## config.mk

```make
export PLATFORM = ihp-sg13g2
export DESIGN_NAME = fsm_wb_arb
export DESIGN_NICKNAME = d
export VERILOG_FILES = /design/src/rtl/versatile_mem_ctrl_pkg.sv /design/src/rtl/wb_rr_arbiter.sv /design/src/rtl/fsm_wb_arb.sv
export SDC_FILE = /design/constraint.sdc
export NUM_CORES = 1
export LEC_CHECK = 0
export BUFFER_PORTS_ARGS = -buffer_cell sg13g2_buf_2
export CELL_PAD_IN_SITES_DETAIL_PLACEMENT = 0
export CELL_PAD_IN_SITES_GLOBAL_PLACEMENT = 1
export CORE_MARGIN = 24
export CORE_UTILIZATION = 45
export DETAILED_ROUTE_END_ITERATION = 8
export PLACE_DENSITY_LB_ADDON = 0.3
export SLEW_MARGIN = 20
export SYNTH_ARGS = -nofsm -noshare
export SYNTH_HDL_FRONTEND = slang
export SYNTH_SLANG_ARGS = --single-unit
export TNS_END_PERCENT = 50
```

## constraint.sdc

```tcl
create_clock -name wb_clk -period 3.5 [get_ports wb_clk]
set_input_delay 0.35 -clock wb_clk [delete_from_list [all_inputs] [get_ports wb_clk]]
set_output_delay 0.35 -clock wb_clk [all_outputs]
set_load 0.005 [all_outputs]
```

## src/rtl/versatile_mem_ctrl_pkg.sv

```systemverilog
// Shared types and helpers for the Wishbone front-end arbiter of the memory controller.
// Holds the bridge FSM encoding, Wishbone cycle/burst type codes and the burst-length decode.
package versatile_mem_ctrl_pkg;

    typedef enum logic [1:0] {
        ST_IDLE = 2'd0,
        ST_WR   = 2'd1,
        ST_RD   = 2'd2,
        ST_FE   = 2'd3
    } arb_state_t;

    localparam logic [2:0] CTI_INCR   = 3'b010;
    localparam logic [2:0] CTI_EOB    = 3'b111;
    localparam logic [1:0] BTE_WRAP4  = 2'b01;
    localparam logic [1:0] BTE_WRAP8  = 2'b10;
    localparam logic [1:0] BTE_WRAP16 = 2'b11;

    // Only incrementing wrap bursts have a known length; everything else is one beat.
    function automatic logic [4:0] burst_len(input logic [2:0] cti, input logic [1:0] bte);
        logic [4:0] len;
        len = 5'd1;
        if (cti == CTI_INCR) begin
            case (bte)
                BTE_WRAP4:  len = 5'd4;
                BTE_WRAP8:  len = 5'd8;
                BTE_WRAP16: len = 5'd16;
                default:    len = 5'd1;
            endcase
        end else begin
            len = 5'd1;
        end
        return len;
    endfunction

endpackage

```

## src/rtl/wb_rr_arbiter.sv

```systemverilog
// Round-robin arbiter: one-hot grant to the first requester after the last accepted winner.
// The pointer advances only when the caller signals acceptance through en.
module wb_rr_arbiter
    import versatile_mem_ctrl_pkg::*;
#(
    parameter int NR_OF_PORTS = 2
) (
    input  logic                   wb_clk,
    input  logic                   wb_rst,
    input  logic [NR_OF_PORTS-1:0] req,
    input  logic                   en,
    output logic [NR_OF_PORTS-1:0] gnt
);

    localparam int IDX_W = (NR_OF_PORTS > 1) ? $clog2(NR_OF_PORTS) : 1;

    logic [IDX_W-1:0] last_r;
    logic [IDX_W-1:0] win_idx_s;

    // Search requesters starting one past the last owner, wrapping around.
    always_comb begin
        int               idx;
        logic             found;
        logic             hit;
        logic [IDX_W-1:0] sel;
        gnt       = '0;
        win_idx_s = last_r;
        found     = 1'b0;
        idx       = 0;
        hit       = 1'b0;
        sel       = '0;
        for (int i = 1; i <= NR_OF_PORTS; i++) begin
            idx       = int'(last_r) + i;
            idx       = (idx >= NR_OF_PORTS) ? (idx - NR_OF_PORTS) : idx;
            sel       = IDX_W'(idx);
            hit       = !found && req[sel];
            gnt[sel]  = gnt[sel] | hit;
            win_idx_s = hit ? sel : win_idx_s;
            found     = found | hit;
        end
    end

    // Reset points at the highest port so port 0 is served first.
    always_ff @(posedge wb_clk or posedge wb_rst) begin
        if (wb_rst) begin
            last_r <= IDX_W'(NR_OF_PORTS - 1);
        end else if (en) begin
            last_r <= win_idx_s;
        end else begin
            last_r <= last_r;
        end
    end

endmodule

```

## src/rtl/fsm_wb_arb.sv

```systemverilog
// Wishbone multi-port front end: arbitrates slave ports onto the egress command/write FIFO
// and returns read data from the ingress FIFO, tracking burst length per grant.
module fsm_wb_arb
    import versatile_mem_ctrl_pkg::*;
#(
    parameter int NR_OF_PORTS = 2,
    parameter int CNT_W       = 5
) (
    input  logic                     wb_clk,
    input  logic                     wb_rst,
    input  logic [NR_OF_PORTS-1:0]   cyc_i,
    input  logic [NR_OF_PORTS-1:0]   stb_i,
    input  logic [NR_OF_PORTS-1:0]   we_i,
    input  logic [3*NR_OF_PORTS-1:0] cti_i,
    input  logic [2*NR_OF_PORTS-1:0] bte_i,
    output logic [NR_OF_PORTS-1:0]   ack_o,
    output logic [NR_OF_PORTS-1:0]   stall_o,
    input  logic                     stall_i,
    output logic                     egress_fifo_we,
    input  logic                     egress_fifo_full,
    output logic                     ingress_fifo_re,
    input  logic                     ingress_fifo_empty,
    output logic [NR_OF_PORTS-1:0]   grant_o
);

    localparam int N = NR_OF_PORTS;

    arb_state_t       state_r;
    logic [CNT_W-1:0] cnt_r;
    logic [N-1:0]     owner_r;
    logic [N-1:0]     rd_ack_r;

    logic [N-1:0]     req_s, win_s, sel_s, wr_ack_s, stall_s;
    logic [2:0]       win_cti_s, own_cti_s;
    logic [1:0]       win_bte_s;
    logic [CNT_W-1:0] len_s;
    logic             win_we_s, own_req_s, own_cyc_s, rd_pend_s, last_beat_s;
    logic             accept_s, wr_beat_s, rd_beat_s, fe_beat_s, beat_acc_s;

    assign req_s = cyc_i & stb_i;

    wb_rr_arbiter #(
        .NR_OF_PORTS(N)
    ) u_arb (
        .wb_clk (wb_clk),
        .wb_rst (wb_rst),
        .req    (req_s),
        .en     (accept_s),
        .gnt    (win_s)
    );

    // One-hot AND-OR muxes pick the winner's and owner's cycle attributes.
    always_comb begin
        win_cti_s = 3'b000;
        win_bte_s = 2'b00;
        own_cti_s = 3'b000;
        for (int p = 0; p < N; p++) begin
            win_cti_s = win_cti_s | (cti_i[3*p +: 3] & {3{win_s[p]}});
            win_bte_s = win_bte_s | (bte_i[2*p +: 2] & {2{win_s[p]}});
            own_cti_s = own_cti_s | (cti_i[3*p +: 3] & {3{owner_r[p]}});
        end
    end

    assign win_we_s    = |(win_s & we_i);
    assign own_req_s   = |(owner_r & req_s);
    assign own_cyc_s   = |(owner_r & cyc_i);
    assign rd_pend_s   = |rd_ack_r;
    assign len_s       = CNT_W'(burst_len(win_cti_s, win_bte_s));
    assign last_beat_s = (cnt_r == CNT_W'(1)) || (own_cti_s == CTI_EOB);

    // A write entry would ack alongside the trailing read ack, so it waits one cycle.
    always_comb begin
        accept_s   = (state_r == ST_IDLE) && (|req_s) && !egress_fifo_full && !stall_i
                     && !(win_we_s && rd_pend_s);
        wr_beat_s  = (state_r == ST_WR) && own_req_s && !egress_fifo_full && !stall_i;
        rd_beat_s  = (state_r == ST_RD) && own_req_s && !ingress_fifo_empty && !stall_i;
        fe_beat_s  = (state_r == ST_FE) && !ingress_fifo_empty && (cnt_r != '0);
        beat_acc_s = accept_s | wr_beat_s | rd_beat_s;
        sel_s      = (state_r == ST_IDLE) ? win_s : owner_r;
        wr_ack_s   = (accept_s && win_we_s) ? win_s : (wr_beat_s ? owner_r : '0);
        stall_s    = {N{stall_i}} | (req_s & ~(sel_s & {N{beat_acc_s}}));
    end

    // Bridge FSM: ownership, remaining beats and the one-cycle-late read ack.
    always_ff @(posedge wb_clk or posedge wb_rst) begin
        if (wb_rst) begin
            state_r  <= ST_IDLE;
            cnt_r    <= '0;
            owner_r  <= '0;
            rd_ack_r <= '0;
        end else begin
            rd_ack_r <= rd_beat_s ? owner_r : '0;
            case (state_r)
                ST_IDLE: begin
                    if (accept_s && win_we_s && (len_s != CNT_W'(1))) begin
                        state_r <= ST_WR;
                        cnt_r   <= len_s - CNT_W'(1);
                        owner_r <= win_s;
                    end else if (accept_s && !win_we_s) begin
                        state_r <= ST_RD;
                        cnt_r   <= len_s;
                        owner_r <= win_s;
                    end
                end
                ST_WR: begin
                    if (!own_cyc_s) begin
                        state_r <= ST_IDLE;
                        owner_r <= '0;
                    end else if (wr_beat_s) begin
                        cnt_r <= cnt_r - CNT_W'(1);
                        if (last_beat_s) begin
                            state_r <= ST_IDLE;
                            owner_r <= '0;
                        end
                    end
                end
                ST_RD: begin
                    if (!own_cyc_s) begin
                        state_r <= ST_FE;
                    end else if (rd_beat_s) begin
                        cnt_r <= cnt_r - CNT_W'(1);
                        if (last_beat_s) begin
                            state_r <= ST_IDLE;
                            owner_r <= '0;
                        end
                    end
                end
                ST_FE: begin
                    if (cnt_r == '0) begin
                        state_r <= ST_IDLE;
                        owner_r <= '0;
                    end else if (fe_beat_s) begin
                        cnt_r <= cnt_r - CNT_W'(1);
                        if (cnt_r == CNT_W'(1)) begin
                            state_r <= ST_IDLE;
                            owner_r <= '0;
                        end
                    end
                end
                default: begin
                    state_r <= ST_IDLE;
                    owner_r <= '0;
                end
            endcase
        end
    end

    // Input-dependent strobes are forced low while reset is held.
    assign ack_o           = wb_rst ? '0 : (wr_ack_s | rd_ack_r);
    assign stall_o         = wb_rst ? '0 : stall_s;
    assign egress_fifo_we  = wb_rst ? 1'b0 : (accept_s | wr_beat_s);
    assign ingress_fifo_re = wb_rst ? 1'b0 : (rd_beat_s | fe_beat_s);
    assign grant_o         = owner_r;

endmodule

```

==> impl_metrics.toml, run 1 <==
[status]
status = "completed"

[synthesis]
synth_cell_type_count = 27
ys_seq_area_share_pct = 26.94
synth_seq_cells = 12
synthTopCellsByArea = "dfrbpq_1 27%, a22oi_1 8.9%, nor2_1 7.6%"
yosysTopAreaCellShare_pct = 26.94
syn-cell-area_um2 = 2183
syn_nets = 196
ys.warnings.count = 1
syn_area_per_cell_um2 = 12.47
synth_area_leader_cell = "dfrbpq_1"
synth_ff_type = "dfrbpq_1"
syn_inst = 175

[timing]
slew_headroom_pct = 87.63
fmaxAchievable_ghz = 0.5872
drv_fanout = 0
rsz0062_at_grt = "false"
fin_crit_ns = 1.703
worst_pin_slew_ns = 0.3102
fin_skew_ns = 0.001371
finalSetupTns_ns = 0
fin_crit_sh_pct = 48.66
holdWs_ns = 0.3017
finalHoldViolCount = 0
drv_slew = 0
setup_viol = 0

[power]
power_frac_comb_pct = 46.9
leakage_nw = 136.0
p_int_mw = 0.4237
switchingPower_mw = 0.2547
p_per_area_nw_per_um2 = 279.7
p_clk_share_pct = 9.3
p_sw_share_pct = 37.54
p_seq_share_pct = 43.7
ir_worst_vdd_mv = 3.733

[setup_path]
crit_path_end_kind = "primary output"
path_cells = "buf_2, nand3b_1, a22oi_1, o21ai_1, a221oi_1, nand2b_1, a21oi_1, buf_2"
cpLargestDelayFamily = "compound AO/OA/AOI/OAI gates"
startpoint = "cyc_i[0]"
startpoint_type = "input port"
r2r-start = "state_r[0]$_DFFE_PP0P_"
critical_path_class = "in -> out"
required_ns = 3.15
arrival_ns = 1.35
slowest_delay_ns = 0.23
critPathSlowestCell = "a22oi_1"
cp_max_fo = 7
path_common_cell = "buf_2"
path_buf_inv = 2

[cts]
cts-root-buf = "buf_4"
clkTransAtPathRegs_ns = 0.05
clk_latency_ns = 0.17
cts_resized = 0
h-tree-depth = 1
clockBufferDepth = 2
cts.sinks = 12
numCtsBuffers = 3
cts_tree = "built"
postCtsHoldBufs = 0
postCtsSetupRepairBufs = 0

[run]
drv_cap = 0

[route]
via_count = 1390
totalWireLength_mm = 5.299
drc = 0
routedWlPerCell_um = 25.72
post_drt_via_cell_ratio = 6.748
drtIter0Drc = 167
ant_nets = 0
first_pass_iters = 4

[placement]
portBuffers = 28
dpl.hpwl_mm = 4.375
gp_congestion = 0.4909

[floorplanning]
start_util_pct = 48.80
rows = 17
chipWidth_um = 117.6
die_h_um = 117.6
ios = 29
dieArea_um2 = 13840
fp.coreArea_um2 = 4473
tapCellCount = 0

[global_route]
grt_pass1_wl_mm = 8.676
grt_start_max_net_pins = 9
overflow = 0
antenna_found_initial = 0
grt_usage_pct = 5.420
grt_pass1_vias = 1396

[min_path]
hp-class = "reg -> reg"
min_from = "u_arb.last_r$_DFFE_PP1P_"

[finish]
drive_gt1_share_pct = 16.02
final_nets = 229
insertedDiodeCount = 0
area_growth_pct = 11.14
[path summary, 6_finish.rpt]
check | slack [ns] | cells after the start | end
hold / removal | 0.30 | 2 | u_arb.last_r$_DFFE_PP1P_
setup reg to reg | 1.92 | 7 | cnt_r[3]$_DFFE_PP0P_
min in group asynchronous | 0.58 | 2 | rd_ack_r[0]$_DFF_PP0_
setup / recovery | 1.80 | 8 | stall_o[1]
hold reg to reg | 0.30 | 2 | u_arb.last_r$_DFFE_PP1P_
max in group asynchronous | 2.62 | 3 | cnt_r[4]$_DFFE_PP0P_
[worst min-delay path: cells and delay by family (launching register included)]
| kind | cells | cell delay, ns |
|---|---|---|
| AOI/OAI and AO/OA | 2 | 0.08 |
| DFF | 1 | 0.19 |
[metrics by stage]
| step | total power [mW] | area (µm²) | setup slack, ns | util (%) | instances |
|---|---|---|---|---|---|
| CTS | 0.6718 | 2426 | 1.806 | 54.24 | 206 |
| finish | 0.6785 | 2426 | 1.797 | 54.24 | 206 |
| global route | 0.7287 | 2426 | 1.655 | 54.24 | 206 |
| floorplan | 0.5491 | 2183 | 2.120 | - | 175 |
| global placement | 0.6052 | 2382 | 1.793 | 53.27 | 203 |
| detailed placement | 0.6100 | 2382 | 1.728 | 53.27 | 203 |
[cell families (layout without fill, tap and decap cells)]
| group | Yosys count | after routing | share of synthesized area [%] |
|---|---|---|---|
| flip-flops | 12 | 12 | 26.94 |
| buffers and inverters | 18 | 49 | 7.567 |
| AND/OR/NAND/NOR | 89 | 89 | 38.00 |
| AO/OA/AOI/OAI | 54 | 54 | 26.16 |
| XOR/XNOR | 2 | 2 | 1.330 |
[per-layer routing]
| layer | global-route usage, % | routed length (µm) |
|---|---|---|
| Metal2 | 13.64 | 2781 |
| Metal3 | 8.591 | 2366 |
| Metal4 | 0.03367 | 152 |
| Metal5 | 0 | 0 |
[registers in the layout (all words and copies together) (netlist names)]
| register | count |
|---|---|
| state_r | 2 |
| grant_o | 2 |
| cnt_r | 5 |
| rd_ack_r | 2 |
| u_arb.last_r | 1 |
[cell usage in the layout (no fill, tap or decap), drive strengths merged]
cell / n
nor2b: 1
nand3b: 5
or3: 4
nor4: 2
a21oi: 13
and3: 4
nand3: 7
nand4: 4
nand2: 13
nor3: 3
dfrbpq: 12
a22oi: 18
or2: 6
xnor2: 2
inv: 11
and2: 9
and4: 2
a221oi: 5
o21ai: 12
nor2: 23
a21o: 6
nand2b: 6
buf: 38
[power groups by stage]
| stage | clock network [mW] | registers, mW | logic (mW) |
|---|---|---|---|
| after global placement | 0 | 0.298 | 0.307 |
| after floorplan | 0 | 0.292 | 0.257 |
| final | 0.0632 | 0.297 | 0.319 |
| after global routing | 0.0684 | 0.303 | 0.357 |
| after CTS | 0.0624 | 0.297 | 0.312 |
| after detailed placement | 0 | 0.300 | 0.309 |
[cell usage after synthesis (all sizes together), types with 3 or more instances]
master and number:
nor3 3, and2 9, a22oi 18, or3 4, nand3 7, or2 6
o21ai 12, nand4 4, nor2 23, and3 4, a21o 6, buf 7
nand2 13, dfrbpq 12, a221oi 5, nand3b 5, nand2b 6, a21oi 13
inv 11
[layout make-up]
type / count / area, µm²
fill: 282 / 2047
multi-input combinational: 145 / 1430
sequential: 12 / 587.9
timing repair buffer: 35 / 304.8
inverter: 11 / 59.88
clock buffer: 3 / 43.55
Note: power is estimated with default switching activity, not from simulation.
==> run 2: changes to the inputs <==
- CORE_UTILIZATION: 45 -> 42
- clock period: 3.5 -> 1.8 ns (I/O delays scaled with it)
==> impl_metrics.toml, run 2 (synthesis results as in run 1) <==
[status]
status = "completed"

[floorplanning]
rows = 18
tapCellCount = 0
chipWidth_um = 120.1
die_h_um = 120.1
dieArea_um2 = 14420
fp.coreArea_um2 = 4899
ios = 29
start_util_pct = 44.56

[setup_path]
cpLargestDelayFamily = "simple AND/OR/NAND/NOR gates"
slowest_delay_ns = 0.22
path_buf_inv = 2
startpoint_type = "flip-flop"
crit_path_end_kind = "primary output"
cp_max_fo = 8
path_cells = "or2_1, buf_1, or3_1, nor4_2, a221oi_1, nor2_1, buf_2"
arrival_ns = 1.40
critPathSlowestCell = "dfrbpq_1"
critical_path_class = "reg -> out"
required_ns = 1.62

[power]
ir_worst_vdd_mv = 4.296
p_seq_share_pct = 44.1
power_frac_comb_pct = 46.5
switchingPower_mw = 0.4980
p_int_mw = 0.8237
p_clk_share_pct = 9.3
p_sw_share_pct = 37.68
leakage_nw = 160.2
p_per_area_nw_per_um2 = 543.3

[finish]
final_cell_mix = "28 x buf_2, 23 x nor2_1, 18 x a22oi_1, 13 x a21oi_1, 13 x nand2_1"
final-seq-area_um2 = 587.9
postLayoutCellArea_um2 = 2433
drive_gt1_share_pct = 15.94
final.fill_count = 313
regMostFlops = "cnt_r"
area_growth_pct = 11.47
insertedDiodeCount = 0
final_nets = 230
largest_reg_flops = 5
final_common_cell = "buf_2"
multiInputGateArea_um2 = 1430

[timing]
fin_crit_ns = 1.577
fmaxAchievable_ghz = 0.6342
setup_ws_ns = 0.2233
fin_skew_ns = 0.004780
finalSetupTns_ns = 0
rsz0062_at_grt = "false"
fin_crit_sh_pct = 87.60
setup_viol = 0
finalHoldViolCount = 0
drv_fanout = 0
slew_headroom_pct = 88.32
worst_pin_slew_ns = 0.2929
drv_slew = 0

[route]
via_count = 1411
wl_metal2_mm = 2.974
routedWlPerCell_um = 26.67
wl_metal4_um = 120
drc = 0
first_pass_iters = 4
totalWireLength_mm = 5.520
ant_nets = 0
drtIter0Drc = 92
metal3_length_mm = 2.426
post_drt_via_cell_ratio = 6.816

[cts]
cts_tree = "built"
cts_resized = 0
clk_latency_ns = 0.18
postCtsHoldBufs = 0
postCtsSetupRepairBufs = 0
cts.sinks = 12
numCtsBuffers = 3
clkTransAtPathRegs_ns = 0.05
h-tree-depth = 1
cts-root-buf = "buf_4"
clockBufferDepth = 2

[placement]
gp_congestion = 0.5102
postPlaceCellArea_um2 = 2390
dpl_worst_slack_ns = 0.2978
dpl.hpwl_mm = 4.528
portBuffers = 28

[global_route]
grt_start_max_net_pins = 9
overflow = 0
grt_usage_pct = 5.345
antenna_found_initial = 0
grt_pass1_vias = 1374
grt_pass1_wl_mm = 8.683

[run]
drv_cap = 0

[min_path]
hp-class = "reg -> reg"
[run 2: layout make-up]
cell class                 instances  area share (%)
multi-input combinational        145           58.76
timing repair buffer              36           12.83
sequential                        12           24.16
inverter                          11           2.461
clock buffer                       3           1.790
[run 2: metal layers]
layer / global-route usage, % / share of wire, %
Metal5: 0 / 0
Metal4: 0 / 2.2
Metal3: 8.277 / 44
Metal2: 13.74 / 54
[run 2: worst min-delay path: stages, from the launching register on]
cell	delay [ns]
dfrbpq_1	0.19
a21oi_1	0.05
a21oi_1	0.03
[run 2: power groups by stage]
stage / clock, mW / sequential [mW] / combinational, mW
global placement: 0 / 0.583 / 0.598
detailed placement: 0 / 0.589 / 0.600
finish: 0.123 / 0.584 / 0.615
floorplan: 0 / 0.567 / 0.500
global route: 0.134 / 0.592 / 0.683
CTS: 0.125 / 0.581 / 0.607
[run 2: final timing paths]
| path | startpoint | end | slack, ns | cells after the start |
|---|---|---|---|---|
| max in group asynchronous | wb_rst | cnt_r[4]$_DFFE_PP0P_ | 1.10 | 3 |
| min reg2reg | u_arb.last_r$_DFFE_PP1P_ | u_arb.last_r$_DFFE_PP1P_ | 0.30 | 2 |
| max reg2reg | u_arb.last_r$_DFFE_PP1P_ | cnt_r[4]$_DFFE_PP0P_ | 0.33 | 7 |
| min in group asynchronous | wb_rst | u_arb.last_r$_DFFE_PP1P_ | 0.43 | 2 |
| min | u_arb.last_r$_DFFE_PP1P_ | u_arb.last_r$_DFFE_PP1P_ | 0.30 | 2 |
| max | state_r[0]$_DFFE_PP0P_ | ack_o[1] | 0.22 | 7 |
[run 2: per-stage QoR]
step	cells	hold slack (ns)	utilization (%)	total power [mW]
6_report	207	0.3022	49.67	1.322
5_1_grt	207	0.3252	49.67	1.409
4_1_cts	207	0.3008	49.67	1.313
3_5_place_dp	204	0.2871	48.78	1.189
3_3_place_gp	204	0.2859	48.78	1.181
2_1_floorplan	175	0.2691	-	1.068
==> run 3: changes to the inputs <==
- BUFFER_PORTS_ARGS: -buffer_cell sg13g2_buf_2 -> not set
- CORE_UTILIZATION: 42 -> 48
- DONT_BUFFER_PORTS: not set -> 1
==> impl_metrics.toml, run 3 (synthesis results as in run 1) <==
[cts]
clkTransAtPathRegs_ns = 0.08
h-tree-depth = 1
cts.sinks = 12
cts-root-buf = "buf_2"
clk_latency_ns = 0.18
numCtsBuffers = 3
cts_resized = 0
postCtsHoldBufs = 0
clockBufferDepth = 2
cts_tree = "built"
postCtsSetupRepairBufs = 0

[global_route]
grt_pass1_wl_mm = 8.028
grt_start_max_net_pins = 9
grt_usage_pct = 5.301
antenna_found_initial = 0
overflow = 0
grt_pass1_vias = 1202

[setup_path]
cp_max_fo = 5
crit_path_end_kind = "primary output"
slowest_delay_ns = 0.22
cpLargestDelayFamily = "simple AND/OR/NAND/NOR gates"
path_buf_inv = 1
startpoint_type = "flip-flop"
path_cells = "or2_1, buf_1, or3_1, nor4_2, a221oi_1, nor2_1"
critical_path_class = "reg -> out"
critPathSlowestCell = "dfrbpq_1"
required_ns = 1.62
arrival_ns = 1.41

[finish]
final-seq-area_um2 = 587.9
insertedDiodeCount = 0
largest_reg_flops = 5
multiInputGateArea_um2 = 1430
final_nets = 202
final_util_pct = 50.08
final_cell_mix = "23 x nor2_1, 18 x a22oi_1, 13 x a21oi_1, 13 x nand2_1"
drive_gt1_share_pct = 2.793
final_common_cell = "nor2_1"
area_growth_pct = -0.9146
regMostFlops = "cnt_r"
final.fill_count = 285

[floorplanning]
tapCellCount = 0
die_h_um = 115.4
start_util_pct = 50.55
fp.coreArea_um2 = 4318
ios = 29
dieArea_um2 = 13330
rows = 17
chipWidth_um = 115.4

[placement]
gp_congestion = 0.5081
portBuffers = 0
dpl.hpwl_mm = 4.427

[timing]
fmaxAchievable_ghz = 0.6297
setup_viol = 0
finalSetupTns_ns = 0
finalHoldViolCount = 0
fin_crit_ns = 1.588
rsz0062_at_grt = "false"
fin_crit_sh_pct = 88.23
fin_skew_ns = 0.0006432
worst_pin_slew_ns = 0.2605
slew_headroom_pct = 89.61
drv_fanout = 0
drv_slew = 0

[power]
ir_worst_vdd_mv = 3.858
p_per_area_nw_per_um2 = 578.9
leakage_nw = 135.5

[route]
post_drt_via_cell_ratio = 7.514
via_count = 1345
totalWireLength_mm = 5.310
drc = 0
routedWlPerCell_um = 29.66
ant_nets = 0
drtIter0Drc = 79
first_pass_iters = 4

[run]
drv_cap = 0

[min_path]
hp-class = "in -> reg"

[status]
status = "completed"
[run 3: changes by cell type in the layout (fill, tap and decap cells not counted)]
cell | previous run | this run
buf_2 | 28 | 3
buf_4 | 3 | 0
[run 3: per-stage QoR]
step	instances	setup slack (ns)	cell area (µm²)	hold slack, ns	power, mW
detailed placement	176	0.3305	2136	0.2882	1.150
floorplan	175	0.5306	2183	0.2691	1.068
global placement	176	0.3176	2136	0.2859	1.137
CTS	179	0.2224	2163	0.2145	1.242
global route	179	0.06516	2163	0.2210	1.331
finish	179	0.2118	2163	0.2231	1.252
[run 3: final cells by class]
type                       instances  share of cell area [%]
multi-input combinational        145                   66.11
sequential                        12                   27.18
inverter                          11                   2.768
timing repair buffer               8                   2.685
clock buffer                       3                   1.258
[run 3: power by group]
part	internal (mW)	total, mW	switching (mW)
Sequential	0.511	0.572	0.0616
Clock	0.0336	0.0950	0.0613
Combinational	0.226	0.585	0.359
Total	0.770	1.25	0.482
[run 3: layer usage]
layer   share of wire (%)  up-vias  track usage [%]  routed length [µm]
Metal1                  -      653                -                   -
Metal2                 52      638            14.00                2747
Metal3                 44       54            7.914                2342
Metal4                4.1        0                0                 220
Metal5                  0        -                0                   0
[run 3: tightest hold or removal path, stage by stage]
cell and delay [ns]:
and2_1 0.08, a21oi_1 0.08, a21oi_1 0.03
[run 3: worst paths after layout]
kind                       cells after the start  slack, ns                      from                  endpoint
min                                            3       0.22                  cyc_i[0]  u_arb.last_r$_DFFE_PP1P_
max                                            6       0.21    state_r[1]$_DFFE_PP0P_                  ack_o[0]
min reg2reg                                    2       0.32  u_arb.last_r$_DFFE_PP1P_  u_arb.last_r$_DFFE_PP1P_
max reg2reg                                    7       0.26  u_arb.last_r$_DFFE_PP1P_      cnt_r[0]$_DFFE_PP0P_
min in group asynchronous                      1       0.29                    wb_rst    grant_o[0]$_DFFE_PP0P_
max in group asynchronous                      2       1.23                    wb_rst    state_r[0]$_DFFE_PP0P_
